`config.mk`:
```
export PLATFORM = asap7
export DESIGN_NAME = fetch_stage
export DESIGN_NICKNAME = d
export VERILOG_FILES = /design/src/rtl/fetch_stage.sv
export SDC_FILE = /design/constraint.sdc
export NUM_CORES = 1
export LEC_CHECK = 0
export BUFFER_PORTS_ARGS = -buffer_cell BUFx2_ASAP7_75t_R
export CORE_MARGIN = 1
export CORE_UTILIZATION = 35
export CORNER = BC
export DETAILED_ROUTE_END_ITERATION = 8
export PLACE_DENSITY = 0.57
export SLEW_MARGIN = 20
export SYNTH_ARGS = -nofsm -noshare
export SYNTH_HDL_FRONTEND = slang
export SYNTH_SLANG_ARGS = --single-unit
export TNS_END_PERCENT = 30
```
`constraint.sdc`:
```
# times in ps, capacitances in fF
create_clock -name clk -period 291 [get_ports clk]
set_input_delay 43.65 -clock clk [delete_from_list [all_inputs] [get_ports clk]]
set_output_delay 43.65 -clock clk [all_outputs]
set_load 2 [all_outputs]
```
`src/rtl/fetch_stage.sv`:
```
// RV32I instruction-fetch stage: program counter, instruction-memory address
// and the IF/ID pipeline register, steered by the hazard unit's controls.
module fetch_stage #(
  parameter logic [31:0] RESET_PC  = 32'h0000_0000,
  parameter logic [31:0] NOP_INSTR = 32'h0000_0013
) (
  input  logic        clk,
  input  logic        rst_n,
  input  logic        PCWrite,
  input  logic        IFIDWrite,
  input  logic        Flush,
  input  logic [31:0] jump_target,
  output logic [31:0] imem_addr,
  input  logic [31:0] imem_rdata,
  input  logic        imem_ready,
  output logic [31:0] pc,
  output logic [31:0] IFID_pc,
  output logic [31:0] IFID_pc4,
  output logic [31:0] IFID_instr,
  output logic        IFID_valid,
  output logic [4:0]  IFID_Register1,
  output logic [4:0]  IFID_Register2,
  output logic        misaligned
);

  logic [31:0] r_pc;
  logic [31:0] r_ifid_pc;
  logic [31:0] r_ifid_pc4;
  logic [31:0] r_ifid_instr;
  logic        r_ifid_valid;
  logic        r_misaligned;

  logic [31:0] w_pc_plus4;
  logic [31:0] w_redirect_pc;
  logic        w_target_misaligned;

  assign w_pc_plus4          = r_pc + 32'd4;
  assign w_redirect_pc       = {jump_target[31:2], 2'b00};
  assign w_target_misaligned = |jump_target[1:0];

  // Flush overrides any stall so a resolved redirect is never lost.
  always_ff @(posedge clk or negedge rst_n) begin
    if (!rst_n) begin
      r_pc         <= RESET_PC;
      r_misaligned <= 1'b0;
    end else if (Flush) begin
      r_pc <= w_redirect_pc;
      if (w_target_misaligned) r_misaligned <= 1'b1;
    end else if (PCWrite && imem_ready) begin
      r_pc <= w_pc_plus4;
    end
  end

  // A held IF/ID (IFIDWrite=0) takes priority over the memory-wait bubble.
  always_ff @(posedge clk or negedge rst_n) begin
    if (!rst_n) begin
      r_ifid_pc    <= RESET_PC;
      r_ifid_pc4   <= RESET_PC + 32'd4;
      r_ifid_instr <= NOP_INSTR;
      r_ifid_valid <= 1'b0;
    end else if (Flush || (IFIDWrite && !imem_ready)) begin
      r_ifid_pc    <= r_pc;
      r_ifid_pc4   <= w_pc_plus4;
      r_ifid_instr <= NOP_INSTR;
      r_ifid_valid <= 1'b0;
    end else if (IFIDWrite) begin
      r_ifid_pc    <= r_pc;
      r_ifid_pc4   <= w_pc_plus4;
      r_ifid_instr <= imem_rdata;
      r_ifid_valid <= 1'b1;
    end
  end

  assign imem_addr      = r_pc;
  assign pc             = r_pc;
  assign IFID_pc        = r_ifid_pc;
  assign IFID_pc4       = r_ifid_pc4;
  assign IFID_instr     = r_ifid_instr;
  assign IFID_valid     = r_ifid_valid;
  assign IFID_Register1 = r_ifid_instr[19:15];
  assign IFID_Register2 = r_ifid_instr[24:20];
  assign misaligned     = r_misaligned;

endmodule

```
`asap7_excerpts/config.mk`:
```
# From asap7/config.mk (excerpt)
# A value set with ?= is a default, which the design's own settings replace.
export DONT_USE_CELLS          = *x1p*_ASAP7* *xp*_ASAP7*
export DONT_USE_CELLS          += SDF* ICG*
export IO_PLACER_H             ?= M4
export IO_PLACER_V             ?= M5
export PLACE_DENSITY ?= 0.60
export MIN_ROUTING_LAYER       ?= M2
export MIN_CLK_ROUTING_LAYER   ?= M4
export MAX_ROUTING_LAYER       ?= M7
```
`asap7_excerpts/tech.lef`:
```
# From asap7/lef/asap7_tech_1x_201209.lef (excerpt)
LAYER M2
  TYPE ROUTING ;
  DIRECTION HORIZONTAL ;
  WIDTH 0.018 ;
  PITCH 0.045 0.036 ;
END M2
LAYER M3
  TYPE ROUTING ;
  DIRECTION VERTICAL ;
  PITCH 0.036 ;
  WIDTH 0.018 ;
END M3
LAYER M4
  TYPE ROUTING ;
  DIRECTION HORIZONTAL ;
  PITCH 0.048 ;
  WIDTH 0.024 ;
END M4
LAYER M5
  TYPE ROUTING ;
  DIRECTION VERTICAL ;
  PITCH 0.048 ;
  WIDTH 0.024 ;
END M5
LAYER M6
  TYPE ROUTING ;
  DIRECTION HORIZONTAL ;
  PITCH 0.064 ;
  WIDTH 0.032 ;
END M6
LAYER M7
  TYPE ROUTING ;
  DIRECTION VERTICAL ;
  PITCH 0.064 ;
  WIDTH 0.032 ;
  TYPE ROUTING ;
  DIRECTION VERTICAL ;
END M7
# From asap7/lef/asap7sc7p5t_28_R_1x_220121a.lef (excerpt)
SITE asap7sc7p5t
  CLASS CORE ;
  SIZE 0.054 BY 0.270 ;
END asap7sc7p5t
```
`asap7_excerpts/setRC.tcl`:
```
# From asap7/setRC.tcl (excerpt)
# Resistance in kohm and capacitance in fF, per um of wire. Final timing uses extracted values instead.
set_layer_rc -layer M2 -resistance 4.62311E-02 -capacitance 1.84542E-01
set_layer_rc -layer M3 -resistance 3.63251E-02 -capacitance 1.53955E-01
set_layer_rc -layer M4 -resistance 2.03083E-02 -capacitance 1.89434E-01
set_layer_rc -layer M5 -resistance 1.93005E-02 -capacitance 1.71593E-01
set_layer_rc -layer M6 -resistance 1.18619E-02 -capacitance 1.76146E-01
set_layer_rc -layer M7 -resistance 1.25311E-02 -capacitance 1.47030E-01
set_wire_rc -signal -resistance 3.23151E-02 -capacitance 1.73323E-01
set_wire_rc -clock -resistance 5.13971E-02 -capacitance 1.44549E-01
```
`asap7_excerpts/cells.lib`:
```
/* Parts of the Liberty data used for synthesis and timing (excerpt, values as in the source).
   Cells: for some kinds of gate, the type with the most total area after synthesis of the first
   run. It also covers part of the worst setup path after synthesis of the first run. Delay tables
   are given for some arcs of that path. Further tables are examples, with their first few index
   points only. Units and nominal conditions, the same in each file, are given once. Other cells,
   attributes and tables are omitted. */
/* asap7/lib/NLDM/asap7sc7p5t_INVBUF_RVT_FF_nldm_220122.lib.gz */
library (asap7sc7p5t_INVBUF_RVT_FF_nldm_211120) {
  delay_model : table_lookup;
  capacitive_load_unit (1,ff);
  leakage_power_unit : "1pW";
  time_unit : "1ps";
  voltage_unit : "1V";
  nom_temperature : 0;
  nom_voltage : 0.77;
  operating_conditions (PVT_0P77V_0C) {
    process : 1;
    temperature : 0;
    voltage : 0.77;
  }
  lu_table_template (delay_template_7x7_x1) {
    variable_1 : input_net_transition;
    variable_2 : total_output_net_capacitance;
  }
  power_lut_template (power_template_7x7_x1) {
    variable_1 : input_transition_time;
    variable_2 : total_output_net_capacitance;
  }
  cell (BUFx2_ASAP7_75t_R) {
    area : 0.0729;
    leakage_power () {
      value : 86.9786;
    }
    pin (Y) {
      direction : output;
      function : "A";
      max_capacitance : 92.16;
    }
    pin (A) {
      direction : input;
      capacitance : 0.577042;
      rise_capacitance : 0.577042;
      fall_capacitance : 0.576706;
    }
  }
  cell (BUFx6f_ASAP7_75t_R) {
    area : 0.1458;
    pin (Y) {
      direction : output;
      function : "A";
      max_capacitance : 184.32;
      timing () {
        related_pin : "A";
        timing_sense : positive_unate;
        timing_type : combinational;
        cell_fall (delay_template_7x7_x1) {
          index_1 ("5, 10, 20, 40, 80, 160, 320");
          index_2 ("2.88, 5.76, 11.52, 23.04, 46.08, 92.16, 184.32");
          values ( \
            "11.6621, 13.293, 16.0337, 20.8956, 30.1405, 48.369, 84.7359", \
            "13.3651, 14.9841, 17.745, 22.5971, 31.841, 50.0699, 86.4332", \
            "16.4406, 18.0847, 20.795, 25.6444, 34.9128, 53.1437, 89.5148", \
            "20.8547, 22.59, 25.426, 30.38, 39.6808, 57.9089, 94.2168", \
            "27.0463, 28.9333, 31.9833, 37.1106, 46.4456, 64.7215, 101.006", \
            "35.7222, 37.8226, 41.1084, 46.4533, 55.8543, 74.0139, 110.301", \
            "48.2373, 50.5824, 54.2681, 60.1279, 69.7688, 87.9994, 124.265" \
          );
        }
      }
    }
    pin (A) {
      direction : input;
      capacitance : 1.33316;
      rise_capacitance : 1.33316;
      fall_capacitance : 1.32962;
    }
  }
  cell (INVx1_ASAP7_75t_R) {
    area : 0.04374;
    leakage_power () {
      value : 32.6162;
    }
    pin (Y) {
      direction : output;
      function : "!A";
      max_capacitance : 46.08;
      internal_power () {
        related_pin : "A";
        rise_power (power_template_7x7_x1) {
          index_1 ("5, 10");
          index_2 ("0.72, 1.44");
          values ( \
            "0.156114, 0.160783", \
            "0.150311, 0.153121" \
          );
        }
      }
    }
    pin (A) {
      direction : input;
      capacitance : 0.683716;
      rise_capacitance : 0.683678;
      fall_capacitance : 0.683716;
    }
  }
}
/* asap7/lib/NLDM/asap7sc7p5t_SIMPLE_RVT_FF_nldm_211120.lib.gz */
library (asap7sc7p5t_SIMPLE_RVT_FF_nldm_250407) {
  lu_table_template (delay_template_7x7) {
    variable_1 : input_net_transition;
    variable_2 : total_output_net_capacitance;
  }
  cell (AND2x2_ASAP7_75t_R) {
    area : 0.08748;
    pin (Y) {
      direction : output;
      function : "(A * B)";
      max_capacitance : 92.16;
      timing () {
        related_pin : "B";
        timing_sense : positive_unate;
        timing_type : combinational;
        cell_fall (delay_template_7x7) {
          index_1 ("5, 10, 20, 40, 80, 160, 320");
          index_2 ("1.44, 2.88, 5.76, 11.52, 23.04, 46.08, 92.16");
          values ( \
            "13.9294, 16.1726, 19.993, 26.9498, 40.448, 67.2566, 120.767", \
            "15.5715, 17.8149, 21.6388, 28.6146, 42.1023, 68.8939, 122.448", \
            "18.7696, 20.9977, 24.8384, 31.8057, 45.2973, 72.1149, 125.675", \
            "23.5796, 25.9486, 29.8863, 36.932, 50.426, 77.243, 130.764", \
            "30.38, 32.9329, 37.0757, 44.2087, 57.7727, 84.57, 138.107", \
            "40.1348, 43.0062, 47.404, 54.7516, 68.3536, 95.1079, 148.678", \
            "54.5025, 57.6843, 62.6229, 70.5026, 84.3015, 110.899, 164.382" \
          );
        }
      }
    }
    pin (A) {
      direction : input;
      capacitance : 0.565527;
      rise_capacitance : 0.565527;
      fall_capacitance : 0.554236;
    }
    pin (B) {
      direction : input;
      capacitance : 0.577011;
      rise_capacitance : 0.576139;
      fall_capacitance : 0.577011;
    }
  }
}
/* asap7/lib/NLDM/asap7sc7p5t_SEQ_RVT_FF_nldm_220123.lib */
library (asap7sc7p5t_SEQ_RVT_FF_nldm_220123) {
  lu_table_template (delay_template_7x7) {
    variable_1 : input_net_transition;
    variable_2 : total_output_net_capacitance;
  }
  power_lut_template (passive_power_template_7x1) {
    variable_1 : input_transition_time;
  }
  cell (DFFASRHQNx1_ASAP7_75t_R) {
    area : 0.37908;
    leakage_power () {
      value : 190.671;
    }
    pin (QN) {
      direction : output;
      function : "IQN";
      max_capacitance : 46.08;
      timing () {
        related_pin : "CLK";
        timing_sense : non_unate;
        timing_type : rising_edge;
        cell_fall (delay_template_7x7) {
          index_1 ("5, 10, 20, 40, 80, 160, 320");
          index_2 ("0.72, 1.44, 2.88, 5.76, 11.52, 23.04, 46.08");
          values ( \
            "36.5224, 40.4407, 46.7566, 56.3899, 71.9257, 99.6584, 153.253", \
            "38.0546, 41.9779, 48.2945, 57.9249, 73.4601, 101.169, 154.744", \
            "40.8568, 44.7739, 51.0991, 60.73, 76.2625, 103.966, 157.508", \
            "45.0069, 48.9207, 55.2367, 64.8754, 80.4174, 108.155, 161.747", \
            "50.5199, 54.4289, 60.7485, 70.3828, 85.9414, 113.695, 167.257", \
            "57.7569, 61.6462, 67.9493, 77.5765, 93.1119, 120.851, 174.49", \
            "66.8251, 70.6945, 76.9778, 86.5942, 102.135, 129.85, 183.41" \
          );
        }
      }
    }
    pin (CLK) {
      direction : input;
      capacitance : 0.503152;
      rise_capacitance : 0.503152;
      fall_capacitance : 0.502958;
      internal_power () {
        when : "(!D * !RESETN * !SETN * !QN)";
        rise_power (passive_power_template_7x1) {
          index_1 ("5, 10, 20");
          values ( \
            "0.3345, 0.32966, 0.324972" \
          );
        }
      }
    }
    pin (D) {
      direction : input;
      capacitance : 0.623429;
      rise_capacitance : 0.623429;
      fall_capacitance : 0.620511;
    }
    pin (RESETN) {
      direction : input;
      capacitance : 0.802909;
      rise_capacitance : 0.802909;
      fall_capacitance : 0.800303;
    }
    pin (SETN) {
      direction : input;
      capacitance : 1.16446;
      rise_capacitance : 1.16211;
      fall_capacitance : 1.16446;
    }
    ff (IQN,IQNN) {
      clear : "!SETN";
      clocked_on : "CLK";
      next_state : "!D";
      preset : "!RESETN";
    }
  }
}
```
**Use of the excerpt's cells after synthesis of the first run**

Cells by type:

| library cell | number | area (um2) |
|---|---|---|
| DFFASRHQNx1 | 124 | 47.006 |
| INVx1 | 134 | 5.861 |
| BUFx2 | 77 | 5.613 |
| AND2x2 | 33 | 2.887 |
| BUFx6f | 2 | 0.292 |
| other types (33) | 293 | 31.551 |
| all cells | 663 | 93.210 |

**Slew, load and delay along the worst setup path after synthesis of the first run**

Ideal clock, no wire load.

- Path type: flip-flop to flip-flop
- Launch clock arrival: 0.0 ps

Arc by arc:

| library cell | pins | edge in and out | slew at the input (ps) | load capacitance (fF) | cell delay (ps) | arrival at the output (ps) |
|---|---|---|---|---|---|---|
| DFFASRHQNx1 | CLK -> QN | rise -> fall | 0.0 | 4.61 | 51.0 | 51.0 |
| OR4x2 | B -> Y | fall -> fall | 35.0 | 4.61 | 42.7 | 93.7 |
| OR3x2 | A -> Y | fall -> fall | 20.6 | 5.71 | 34.5 | 128.2 |
| BUFx6f | A -> Y | fall -> fall | 20.9 | 9.35 | 20.0 | 148.2 |
| OR4x1 | C -> Y | fall -> fall | 11.7 | 1.83 | 30.3 | 178.6 |
| AND2x2 | B -> Y | fall -> fall | 15.6 | 2.33 | 18.7 | 197.3 |
| OAI22x1 | B1 -> Y | fall -> rise | 9.8 | 0.62 | 9.9 | 207.2 |

- Data arrival time: 207.2 ps
- Data required time: 275.6 ps
- Setup slack: 68.4 ps

==> summary.md, run 1 <==
| Metric | Value |
|---|---|
| Nature of the critical path endpoint | `register` |
| Critical Path Fanout Max | `9` |
| Post-Synthesis Cells | `663` |
| CP Launch Type | `register` |
| Largest net degree at the start of global routing | `42` |
| Reg clk slew, reported paths | `11 ps` |
| Critical Path RT | `338 ps` |
| GPL Wtd Cong | `0.5512` |
| DP HPWL | `1818 um` |
| M2 Wirelength | `953 um` |
| Vias in the first global route | `6,688` |
| Max-Cap Viols | `0` |
| Final setup viols | `0` |
| DRC | `0` |
| Remaining global-route overflow | `0` |
| CP Launch Point | `imem_addr[3]` |
| Share of cells above drive strength 1 | `41.93%` |
| Per-cell routed wire length | `2.127 um` |
| RSZ-0062 raised after global routing | `no` |
| IO Count | `242` |
| Max clock buf depth | `2` |
| Setup_tns | `0 ps` |
| Die ar. | `335.6 um2` |
| DRT iter0 DRCs | `192` |
| Final hold vios | `0` |
| Hold Slack | `3.497 ps` |
| Power density over cell area | `14,170 nW/um2` |
| Commonest cells post-synth | `INVx1, DFFASRHQNx1, BUFx2` |
| Clock buffer count from CTS | `17` |
| GR Util All Layers | `8.727%` |
| Total core area | `263.3 um2` |
| FMAX | `4035 MHz` |
| # diodes | `0` |
| Pleak | `57.97 nW` |
| Post CTS Setup Buffer Count | `0` |
| Most common cell in the netlist | `INVx1` |
| Top-area cell type share of the netlist area | `50.43%` |
| CTS Sinks | `124` |
| H-tree Lvls | `4` |
| Area grow syn2layout | `31.82%` |
| M4 WL | `225 um` |
| Detail Route Antenna Nets | `0` |
| Slew Limit Fails | `0` |
| Initial Util | `35.40%` |
| Dpl cells | `1,076` |
| CTS tree | `done` |
| Worst Hold Launch | `jump_target[12]` |
| CP Class | `reg -> reg` |
| Main synth FF type | `DFFASRHQNx1` |
| Die span in x | `18.32 um` |
| Clock Latency Late Sink | `62 ps` |
| Non-filler cells, final | `1,155` |
| Yosys cell types | `38` |
| Worst vdd ir | `4.750 mV` |
| Worst setup slack after layout | `43.14 ps` |
| Final #Nets | `1,092` |
| Clock Root Buffer | `BUFx4` |
| Ys async rst share | `100.0%` |
| Slew margin rel. | `51.29%` |
| Drt first pass iters | `4` |
| Skew final | `4.175 ps` |
| Vias per cell | `6.352` |
| M3 routed WL | `1137 um` |
| Sequential-to-total area share from yosys stat | `50.43%` |
| First-pass GRT wire length | `3696 um` |
| HP Class | `in -> reg` |
| Mean Syn Cell Area | `0.1406 um2` |
| Synthesized area | `93.21 um2` |
| Synth area leaders | `DFFASRHQNx1, INVx1, BUFx2` |
| Die height | `18.32 um` |
| Row cnt | `60` |
| Worst Path Arrival | `295 ps` |
| Via count | `7,337` |
| Yosys Warn Count | `1` |
| #FFs+latches synth | `124` |
| DP Worst Slack | `46.68 ps` |
| FF-to-FF Start | `imem_addr[3]` |
| Largest area contributor in the netlist | `DFFASRHQNx1` |
| Min Tclk post-route | `247.9 ps` |
| Status | `finished clean` |
| Period utilization | `85.17%` |
| Filler Cells Inserted | `1,472` |
| Total wire length | `2457 um` |
| I/O Buffers | `233` |
| CTS-repair resized insts | `0` |
| Worst-Margin Slew | `155.9 ps` |
[final cells by class]
cell class,instances,area [um2],area share (%)
inverter,134,5.861,4.770
timing repair buffer,292,21.71,17.67
multi-input combinational,321,34.06,27.72
tap,120,3.499,2.848
clock inverter,12,1.050,0.8544
tie,132,5.774,4.699
clock buffer,20,3.907,3.180
sequential,124,47.01,38.26
[stage by stage]
stage          instance area (um2)  util (%)  total power [mW]
3_5_place_dp                 114.5     43.48             1.041
5_1_grt                      122.9     46.66             1.798
4_1_cts                      122.4     46.50             1.752
3_3_place_gp                 114.5     43.48             1.040
6_report                     122.9     46.66             1.742
2_1_floorplan                98.90         -            0.9025
[path summary, 6_finish.rpt]
check                           slack (ps)              to  cells after the start
worst max-delay path                    43   imem_addr[25]                      5
worst min-delay path                     3   imem_addr[12]                      2
worst max register to register          43   imem_addr[25]                      5
worst min register to register          38   IFID_instr[0]                      1
max in group asynchronous              202   imem_addr[18]                      4
min in group asynchronous               12  IFID_instr[31]                      3
[power breakdown]
part           internal, mW  total (mW)  leakage (nW)  switching (mW)
Clock                 0.399       0.700          4.49           0.301
Combinational         0.204       0.425          39.3           0.221
Sequential            0.567       0.617          14.1          0.0505
Total                  1.17        1.74          58.0           0.572
[critical path, cell delays in order (launching register included)]
cell and delay, ps:
DFFASRHQNx1 56, OR5x1 49, OR4x1 53, OR3x1 41, AOI211x1 12, OA22x2 19
[sequential cells by signal (all words and copies together), names as in the netlist]
register    cells
imem_addr      30
IFID_pc        30
IFID_pc4       30
IFID_valid      1
misaligned      1
IFID_instr     32
[placed cells by master, fill, tap and decap left out, drive strengths merged, types with 7 or more instances in the layout]
| cell type | count |
|---|---|
| OR3 | 25 |
| AND2 | 34 |
| OR2 | 7 |
| AND3 | 13 |
| TIEHI | 124 |
| INV | 146 |
| OAI21 | 11 |
| AO22 | 39 |
| OA21 | 34 |
| TIELO | 8 |
| NAND2 | 38 |
| AO21 | 46 |
| OR4 | 19 |
| NOR2 | 7 |
| BUF | 312 |
| XNOR2 | 17 |
| DFFASRHQN | 124 |
[per-layer routing]
metal  GRT usage [%]  share of wire [%]
M7                 0                  0
M6                 0                  0
M5             3.643                5.7
M4             3.044                9.2
M3             16.44                 46
M2             20.08                 39
[kinds of logic (layout without fill, tap and decap cells)]
| kind of cell | count (synthesis) | after routing | share of synthesized area, % |
|---|---|---|---|
| flops | 124 | 124 | 50.43 |
| xor+xnor | 18 | 18 | 3.097 |
| buf+inv | 216 | 458 | 13.00 |
| other cells | 2 | 132 | 0.09385 |
| simple gates | 149 | 149 | 14.80 |
| compound gates | 154 | 154 | 18.58 |
[what timing repair did]
| action | 4_1_cts | 5_1_grt |
|---|---|---|
| endpoints found under the hold margin | 61 | 6 |
| setup endpoints to repair | 0 | 0 |
| hold buffers | 41 | 6 |
Note: power is estimated with default switching activity, not from simulation.
==> inputs of run 2 (changes only) <==
--- a/config.mk
+++ b/config.mk
@@ -7,10 +7,10 @@
 export LEC_CHECK = 0
 export BUFFER_PORTS_ARGS = -buffer_cell BUFx2_ASAP7_75t_R
 export CORE_MARGIN = 1
-export CORE_UTILIZATION = 35
+export CORE_UTILIZATION = 52
 export CORNER = BC
 export DETAILED_ROUTE_END_ITERATION = 8
-export PLACE_DENSITY = 0.57
+export PLACE_DENSITY = 0.79
 export SLEW_MARGIN = 20
 export SYNTH_ARGS = -nofsm -noshare
 export SYNTH_HDL_FRONTEND = slang
==> run 2 against run 1 <==
Net effect:
- the run now ends with hold timing unresolved
- register-to-register slack got worse by 9.8 ps
- critical path depth unchanged
- non-clock buffer count grew 1
- combinational power about the same
- cell count shrank 1.9%
- via count hardly changed
- global-route usage rose by 2.9 points
- clock skew up 2.5 ps
- first-iteration DRC count grew 45%
- worst setup slack worse by 9.8 ps
- flip-flop and latch count is the same
==> summary.md, run 2 (synthesized netlist as in run 1, its figures left out) <==
| Metric | Value |
|---|---|
| Status | `complete, but fails checks` |
| Failing checks | `hold timing` |
| IO Count | `242 (unchanged)` |
| Total core area | `176.5 um2 (-33%)` |
| Per-cell routed wire length | `1.990 um (-6.4%)` |
| Switch share | `32.23% (-0.61 points)` |
| Remaining global-route overflow | `0 (unchanged)` |
| DRT iter0 DRCs | `278 (+45%)` |
| CP peak stage delay | `62 ps (+6 ps)` |
| Clk pwr share | `39.9% (-0.3 points)` |
| Drt first pass iters | `4 (unchanged)` |
| Initial Util | `52.82% (+17 points)` |
| Min Tclk post-route | `257.7 ps (+9.808 ps)` |
| Die ar. | `236.8 um2 (-29%)` |
| Non-filler cells, final | `1,133 (-1.9%)` |
| GPL Wtd Cong | `0.5681 (+3.1%)` |
| Worst Path Arrival | `305 ps (+10 ps)` |
| FMAX | `3881 MHz (-3.8%)` |
| DP Worst Slack | `40.44 ps (-6.238 ps)` |
| Critical Path RT | `338 ps (about the same)` |
| Fin util | `69.23% (+23 points)` |
| Reg power frac | `35.7% (+0.3 points)` |
| I/O Buffers | `233 (unchanged)` |
| RSZ-0062 raised after global routing | `no` |
| Vias in the first global route | `6,823 (+2.0%)` |
| # diodes | `0 (unchanged)` |
| Row cnt | `49 (-18%)` |
| Vias per cell | `6.473 (+1.9%)` |
| Commonest non-fill, non-tap cells in the layout | `BUFx2, INVx1, DFFASRHQNx1, TIEHIx1, AO21x1` |
| NetSw | `558.0 uW (-2.5%)` |
| Power density over cell area | `14,170 nW/um2 (about the same)` |
| Worst path cell trace | `OR5x1 -> OR4x1 -> OR3x1 -> AOI211x1 -> OA22x2` |
| First-pass GRT wire length | `3416 um (-7.6%)` |
| Die height | `15.39 um (-16%)` |
| Final setup viols | `0 (unchanged)` |
| Max clock buf depth | `2 (unchanged)` |
| CP Launch Type | `register` |
| Critical Path Fanout Max | `9 (unchanged)` |
| Worst-Margin Slew | `131.3 ps (-24.61 ps)` |
| CP top delay family | `simple AND/OR/NAND/NOR gates` |
| Total wire length | `2255 um (-8.2%)` |
| GR Util All Layers | `11.60% (+2.9 points)` |
| Flip-flop count of the largest register after layout | `32 (unchanged)` |
| Internal cell power | `1.173 mW (+0.31%)` |
| CTS Sinks | `124 (unchanged)` |
| HP Class | `in -> async` |
| Most common cell after layout, fill and taps aside | `BUFx2` |
| CP Class | `reg -> reg` |
| DP HPWL | `1663 um (-8.5%)` |
| Clock Latency Late Sink | `65 ps (+3 ps)` |
| Pleak | `57.86 nW (-0.18%)` |
| Detail Route Antenna Nets | `0 (unchanged)` |
| Reg clk slew, reported paths | `12 ps (about the same)` |
| Via count | `7,334 (-0.041%)` |
| Skew final | `6.711 ps (+2.536 ps)` |
| Finished Cell Area | `122.2 um2 (-0.57%)` |
| Max-Cap Viols | `0 (unchanged)` |
| Worst setup slack after layout | `33.34 ps (-9.807 ps)` |
| Setup_tns | `0 ps (unchanged)` |
| CTS tree | `done` |
| Worst vdd ir | `4.135 mV (-13%)` |
| Final hold vios | `3 (+3)` |
| CP Launch Point | `imem_addr[2]` |
| Period utilization | `88.54% (+3.4 points)` |
| Max stage delay cell, worst path | `DFFASRHQNx1` |
| Area grow syn2layout | `31.07%` |
| Hold Slack | `-1.803 ps (-5.299 ps)` |
| Placed Area | `113.6 um2 (-0.74%)` |
| Slew Limit Fails | `0 (unchanged)` |
| CP bufs+invs | `0 (unchanged)` |
| Final #Nets | `1,093 (+0.092%)` |
| CTS-repair resized insts | `0 (unchanged)` |
| DRC | `0 (unchanged)` |
| Slew margin rel. | `58.98% (+7.7 points)` |
| H-tree Lvls | `4 (unchanged)` |
| Clock Root Buffer | `BUFx4` |
| Die span in x | `15.39 um (-16%)` |
| Nature of the critical path endpoint | `register` |
| Gate power share | `24.4% (about the same)` |
| Dpl cells | `1,053 (-2.1%)` |
| Clock buffer count from CTS | `17 (unchanged)` |
| Share of cells above drive strength 1 | `41.93% (unchanged)` |
| FF-to-FF Start | `imem_addr[2]` |
| Largest net degree at the start of global routing | `51 (+21%)` |
==> run 2: cell types whose count changed in the layout (fill, tap and decap cells not counted) <==
| cell | before | now |
|---|---|---|
| BUFx3 | 9 | 10 |
| INVx4 | 4 | 2 |
| INVx5 | 4 | 6 |
| BUFx2 | 280 | 281 |
| BUFx12 | 2 | 1 |
| INVx3 | 4 | 3 |
| BUFx8 | 0 | 2 |
| BUFx6f | 4 | 2 |
==> run 2: path summary, 6_finish.rpt <==
kind / slack (ps) / cells after the start / end
setup / recovery: 33 / 5 / imem_addr[25]
hold / removal: -2 / 1 / IFID_pc4[14]
setup reg to reg: 33 / 5 / imem_addr[25]
hold reg to reg: 39 / 1 / IFID_instr[1]
max in group asynchronous: 213 / 2 / IFID_pc[31]
min in group clk: 2 / 3 / imem_addr[2]
==> run 2: layer usage <==
metal	vias up	GRT usage, %	routed length (um)
M1	2688	-	-
M2	3818	26.73	747
M3	668	21.39	1013
M4	160	4.971	347
M5	0	4.533	146
M6	0	0	0
M7	-	0	0
==> run 2: cell type report <==
type	count	area (um2)
Fill cell	900	54.30
Multi-Input combinational cell	321	34.06
Sequential cell	124	47.01
Tie cell	132	5.774
Timing Repair Buffer	293	21.65
Inverter	134	5.861
Clock buffer	20	3.951
Clock inverter	11	1.006
Tap cell	98	2.858
==> run 2: metrics by stage <==
stage               hold slack (ps)  total power [mW]
floorplan                     17.86            0.9025
global placement              38.15             1.030
detailed placement            38.54             1.033
CTS                          0.2005             1.734
global route                 0.1106             1.780
finish                       -1.803             1.731
==> run 2: power groups by stage <==
stage | clock, mW | sequential, mW | combinational, mW
after floorplan | 0 | 0.616 | 0.286
after global placement | 0 | 0.626 | 0.404
after detailed placement | 0 | 0.627 | 0.406
after CTS | 0.696 | 0.617 | 0.421
after global routing | 0.717 | 0.621 | 0.443
final | 0.692 | 0.618 | 0.422
==> run 2: repair_timing <==
action | in CTS | in global routing
endpoints found under the hold margin | 41 | 8
setup buffers | 0 | 0
hold buffers | 41 | 8
==> inputs of run 3 (changes only) <==
--- a/config.mk
+++ b/config.mk
@@ -7,10 +7,10 @@
 export LEC_CHECK = 0
 export BUFFER_PORTS_ARGS = -buffer_cell BUFx2_ASAP7_75t_R
 export CORE_MARGIN = 1
-export CORE_UTILIZATION = 52
+export CORE_UTILIZATION = 56
 export CORNER = BC
 export DETAILED_ROUTE_END_ITERATION = 8
-export PLACE_DENSITY = 0.79
+export PLACE_DENSITY = 0.84
 export SLEW_MARGIN = 20
 export SYNTH_ARGS = -nofsm -noshare
 export SYNTH_HDL_FRONTEND = slang
==> constraint.sdc (replaced) <==
# times in ps, capacitances in fF
create_clock -name clk -period 330 [get_ports clk]
set_input_delay 49.5 -clock clk [delete_from_list [all_inputs] [get_ports clk]]
set_output_delay 49.5 -clock clk [all_outputs]
set_load 2 [all_outputs]
==> run 3 against run 2 <==
Net effect:
- the flow now finishes without violations
- via count is 0.67% lower
- flip-flop and latch count stayed put
- hold slack better by 3.3 ps
- clock power is 4.2% lower
- core utilization is 5.0 points higher
- total power is 9.0% lower
- routed wire length is 0.62% lower
- highest routed layer is now M6
==> summary.md, run 3 (synthesized netlist as in run 1, its figures left out) <==
| Metric | Value |
|---|---|
| Max stage delay cell, worst path | `DFFASRHQNx1` |
| Skew final | `3.538 ps (-3.174 ps)` |
| DP Worst Slack | `81.93 ps (+41.49 ps)` |
| CP peak stage delay | `61 ps (about the same)` |
| Pleak | `57.50 nW (-0.62%)` |
| CP bufs+invs | `0 (unchanged)` |
| Worst setup slack after layout | `76.70 ps (+43.36 ps)` |
| Per-cell routed wire length | `2.023 um (+1.6%)` |
| Remaining global-route overflow | `0 (unchanged)` |
| Final #Nets | `1,073 (-1.8%)` |
| # diodes | `0 (unchanged)` |
| GR Util All Layers | `12.05% (+0.44 points)` |
| DRC | `0 (unchanged)` |
| Total wire length | `2241 um (-0.62%)` |
| M3 routed WL | `1061 um (+4.7%)` |
| Worst vdd ir | `5.210 mV (+26%)` |
| Setup_tns | `0 ps (unchanged)` |
| Area grow syn2layout | `29.89%` |
| Flip-flop count of the largest register after layout | `32 (unchanged)` |
| Power density over cell area | `13,010 nW/um2 (-8.2%)` |
| Max clock buf depth | `2 (unchanged)` |
| IO Count | `242 (unchanged)` |
| DRT iter0 DRCs | `184 (-34%)` |
| Vias in the first global route | `6,740 (-1.2%)` |
| Status | `finished clean` |
| Dpl cells | `1,044 (-0.85%)` |
| CTS tree | `done` |
| Clock buffer count from CTS | `17 (unchanged)` |
| CP Launch Type | `register` |
| Critical Path Fanout Max | `17 (+8)` |
| Final setup viols | `0 (unchanged)` |
| M2 Wirelength | `725 um (-2.9%)` |
| Reg clk slew, reported paths | `11 ps (about the same)` |
| Nature of the critical path endpoint | `register` |
| Worst path cell trace | `OR4x2 -> OR3x2 -> OR3x4 -> XNOR2x2 -> AO21x1` |
| Initial Util | `57.15% (+4.3 points)` |
| Period utilization | `76.76% (-12 points)` |
| Worst Path Arrival | `298 ps (-6 ps)` |
| FMAX | `3948 MHz (+1.7%)` |
| M4 WL | `327 um (-5.8%)` |
| Die height | `14.90 um (-3.2%)` |
| Largest net degree at the start of global routing | `62 (+22%)` |
| Final hold vios | `0 (-3)` |
| CP Class | `reg -> reg` |
| Die span in x | `14.90 um (-3.2%)` |
| HP Class | `in -> async` |
| RSZ-0062 raised after global routing | `no` |
| Max-Cap Viols | `0 (unchanged)` |
| CP top delay family | `simple AND/OR/NAND/NOR gates` |
| Placed Area | `113.2 um2 (-0.39%)` |
| Total core area | `163.1 um2 (-7.6%)` |
| Fin util | `74.24% (+5.0 points)` |
| GPL Wtd Cong | `0.5605 (-1.3%)` |
| First-pass GRT wire length | `3442 um (+0.76%)` |
| Finished Cell Area | `121.1 um2 (-0.90%)` |
| I/O Buffers | `233 (unchanged)` |
| Min Tclk post-route | `253.3 ps (-4.362 ps)` |
| Vias per cell | `6.575 (+1.6%)` |
| Commonest non-fill, non-tap cells in the layout | `BUFx2, INVx1, DFFASRHQNx1, TIEHIx1, AO21x1` |
| Filler Cells Inserted | `841 (-6.6%)` |
| Via count | `7,285 (-0.67%)` |
| Worst-Margin Slew | `192.2 ps (+60.91 ps)` |
| Clock Root Buffer | `BUFx4` |
| Post CTS Setup Buffer Count | `0 (unchanged)` |
| Slew margin rel. | `39.95% (-19 points)` |
| CTS Sinks | `124 (unchanged)` |
| DP HPWL | `1595 um (-4.1%)` |
| Slew Limit Fails | `0 (unchanged)` |
| H-tree Lvls | `4 (unchanged)` |
| Non-filler cells, final | `1,108 (-2.2%)` |
| Critical Path RT | `375 ps (+37 ps)` |
| Share of cells above drive strength 1 | `40.73% (-1.2 points)` |
| Drt first pass iters | `4 (unchanged)` |
| Row cnt | `47 (-4.1%)` |
| Detail Route Antenna Nets | `0 (unchanged)` |
| Clock Latency Late Sink | `61 ps (-4 ps)` |
| Die ar. | `222.0 um2 (-6.2%)` |
| Reg2reg setup slack | `77 ps (+43 ps)` |
| Most common cell after layout, fill and taps aside | `BUFx2` |
==> run 3: cell types whose count changed in the layout (fill, tap and decap cells not counted), sizes merged <==
cell / change
BUF: -13
INV: -8
==> run 3: layout make-up <==
class / count / area [um2] / share of cell area (%)
Sequential cell: 124 / 47.01 / 38.82
Multi-Input combinational cell: 321 / 34.06 / 28.13
Timing Repair Buffer: 273 / 20.24 / 16.71
Inverter: 134 / 5.861 / 4.841
Tie cell: 132 / 5.774 / 4.769
Clock buffer: 27 / 5.161 / 4.263
Tap cell: 94 / 2.741 / 2.264
Clock inverter: 3 / 0.2333 / 0.1927
==> run 3: routing by layer <==
layer | vias up | share of wire (%) | track usage, %
M1 | 2647 | - | -
M2 | 3804 | 32 | 26.16
M3 | 672 | 47 | 22.91
M4 | 157 | 15 | 6.029
M5 | 5 | 5.5 | 4.550
M6 | 0 | 0.089 | 0
M7 | - | 0 | 0
==> run 3: repair_timing <==
| action | CTS | global route |
|---|---|---|
| resized for setup | 0 | 0 |
| endpoints found under the hold margin | 19 | 15 |
| hold buffers | 19 | 15 |
==> run 3: worst paths after layout <==
path / cells past startpoint / from / endpoint
max: 5 / imem_addr[2] / IFID_pc4[19]
min in group clk: 2 / imem_rdata[13] / IFID_instr[13]
max reg2reg: 5 / imem_addr[2] / IFID_pc4[19]
min: 1 / rst_n / IFID_pc[12]
max in group asynchronous: 2 / rst_n / IFID_instr[6]
min reg2reg: 1 / IFID_pc4[29] / IFID_pc4[29]
==> run 3: report_power, final <==
| part | total [mW] | internal, mW | switching, mW | leakage [nW] |
|---|---|---|---|---|
| Sequential | 0.547 | 0.500 | 0.0461 | 14.1 |
| Clock | 0.663 | 0.437 | 0.226 | 5.02 |
| Combinational | 0.366 | 0.175 | 0.191 | 38.4 |
| Total | 1.58 | 1.11 | 0.463 | 57.5 |
==> run 3: stage by stage <==
stage / total power, mW / hold slack [ps]
4_1_cts: 1.575 / 0.05524
3_5_place_dp: 0.9098 / 38.48
3_3_place_gp: 0.9069 / 38.20
2_1_floorplan: 0.7959 / 23.71
5_1_grt: 1.619 / -0.05954
6_report: 1.575 / 1.488
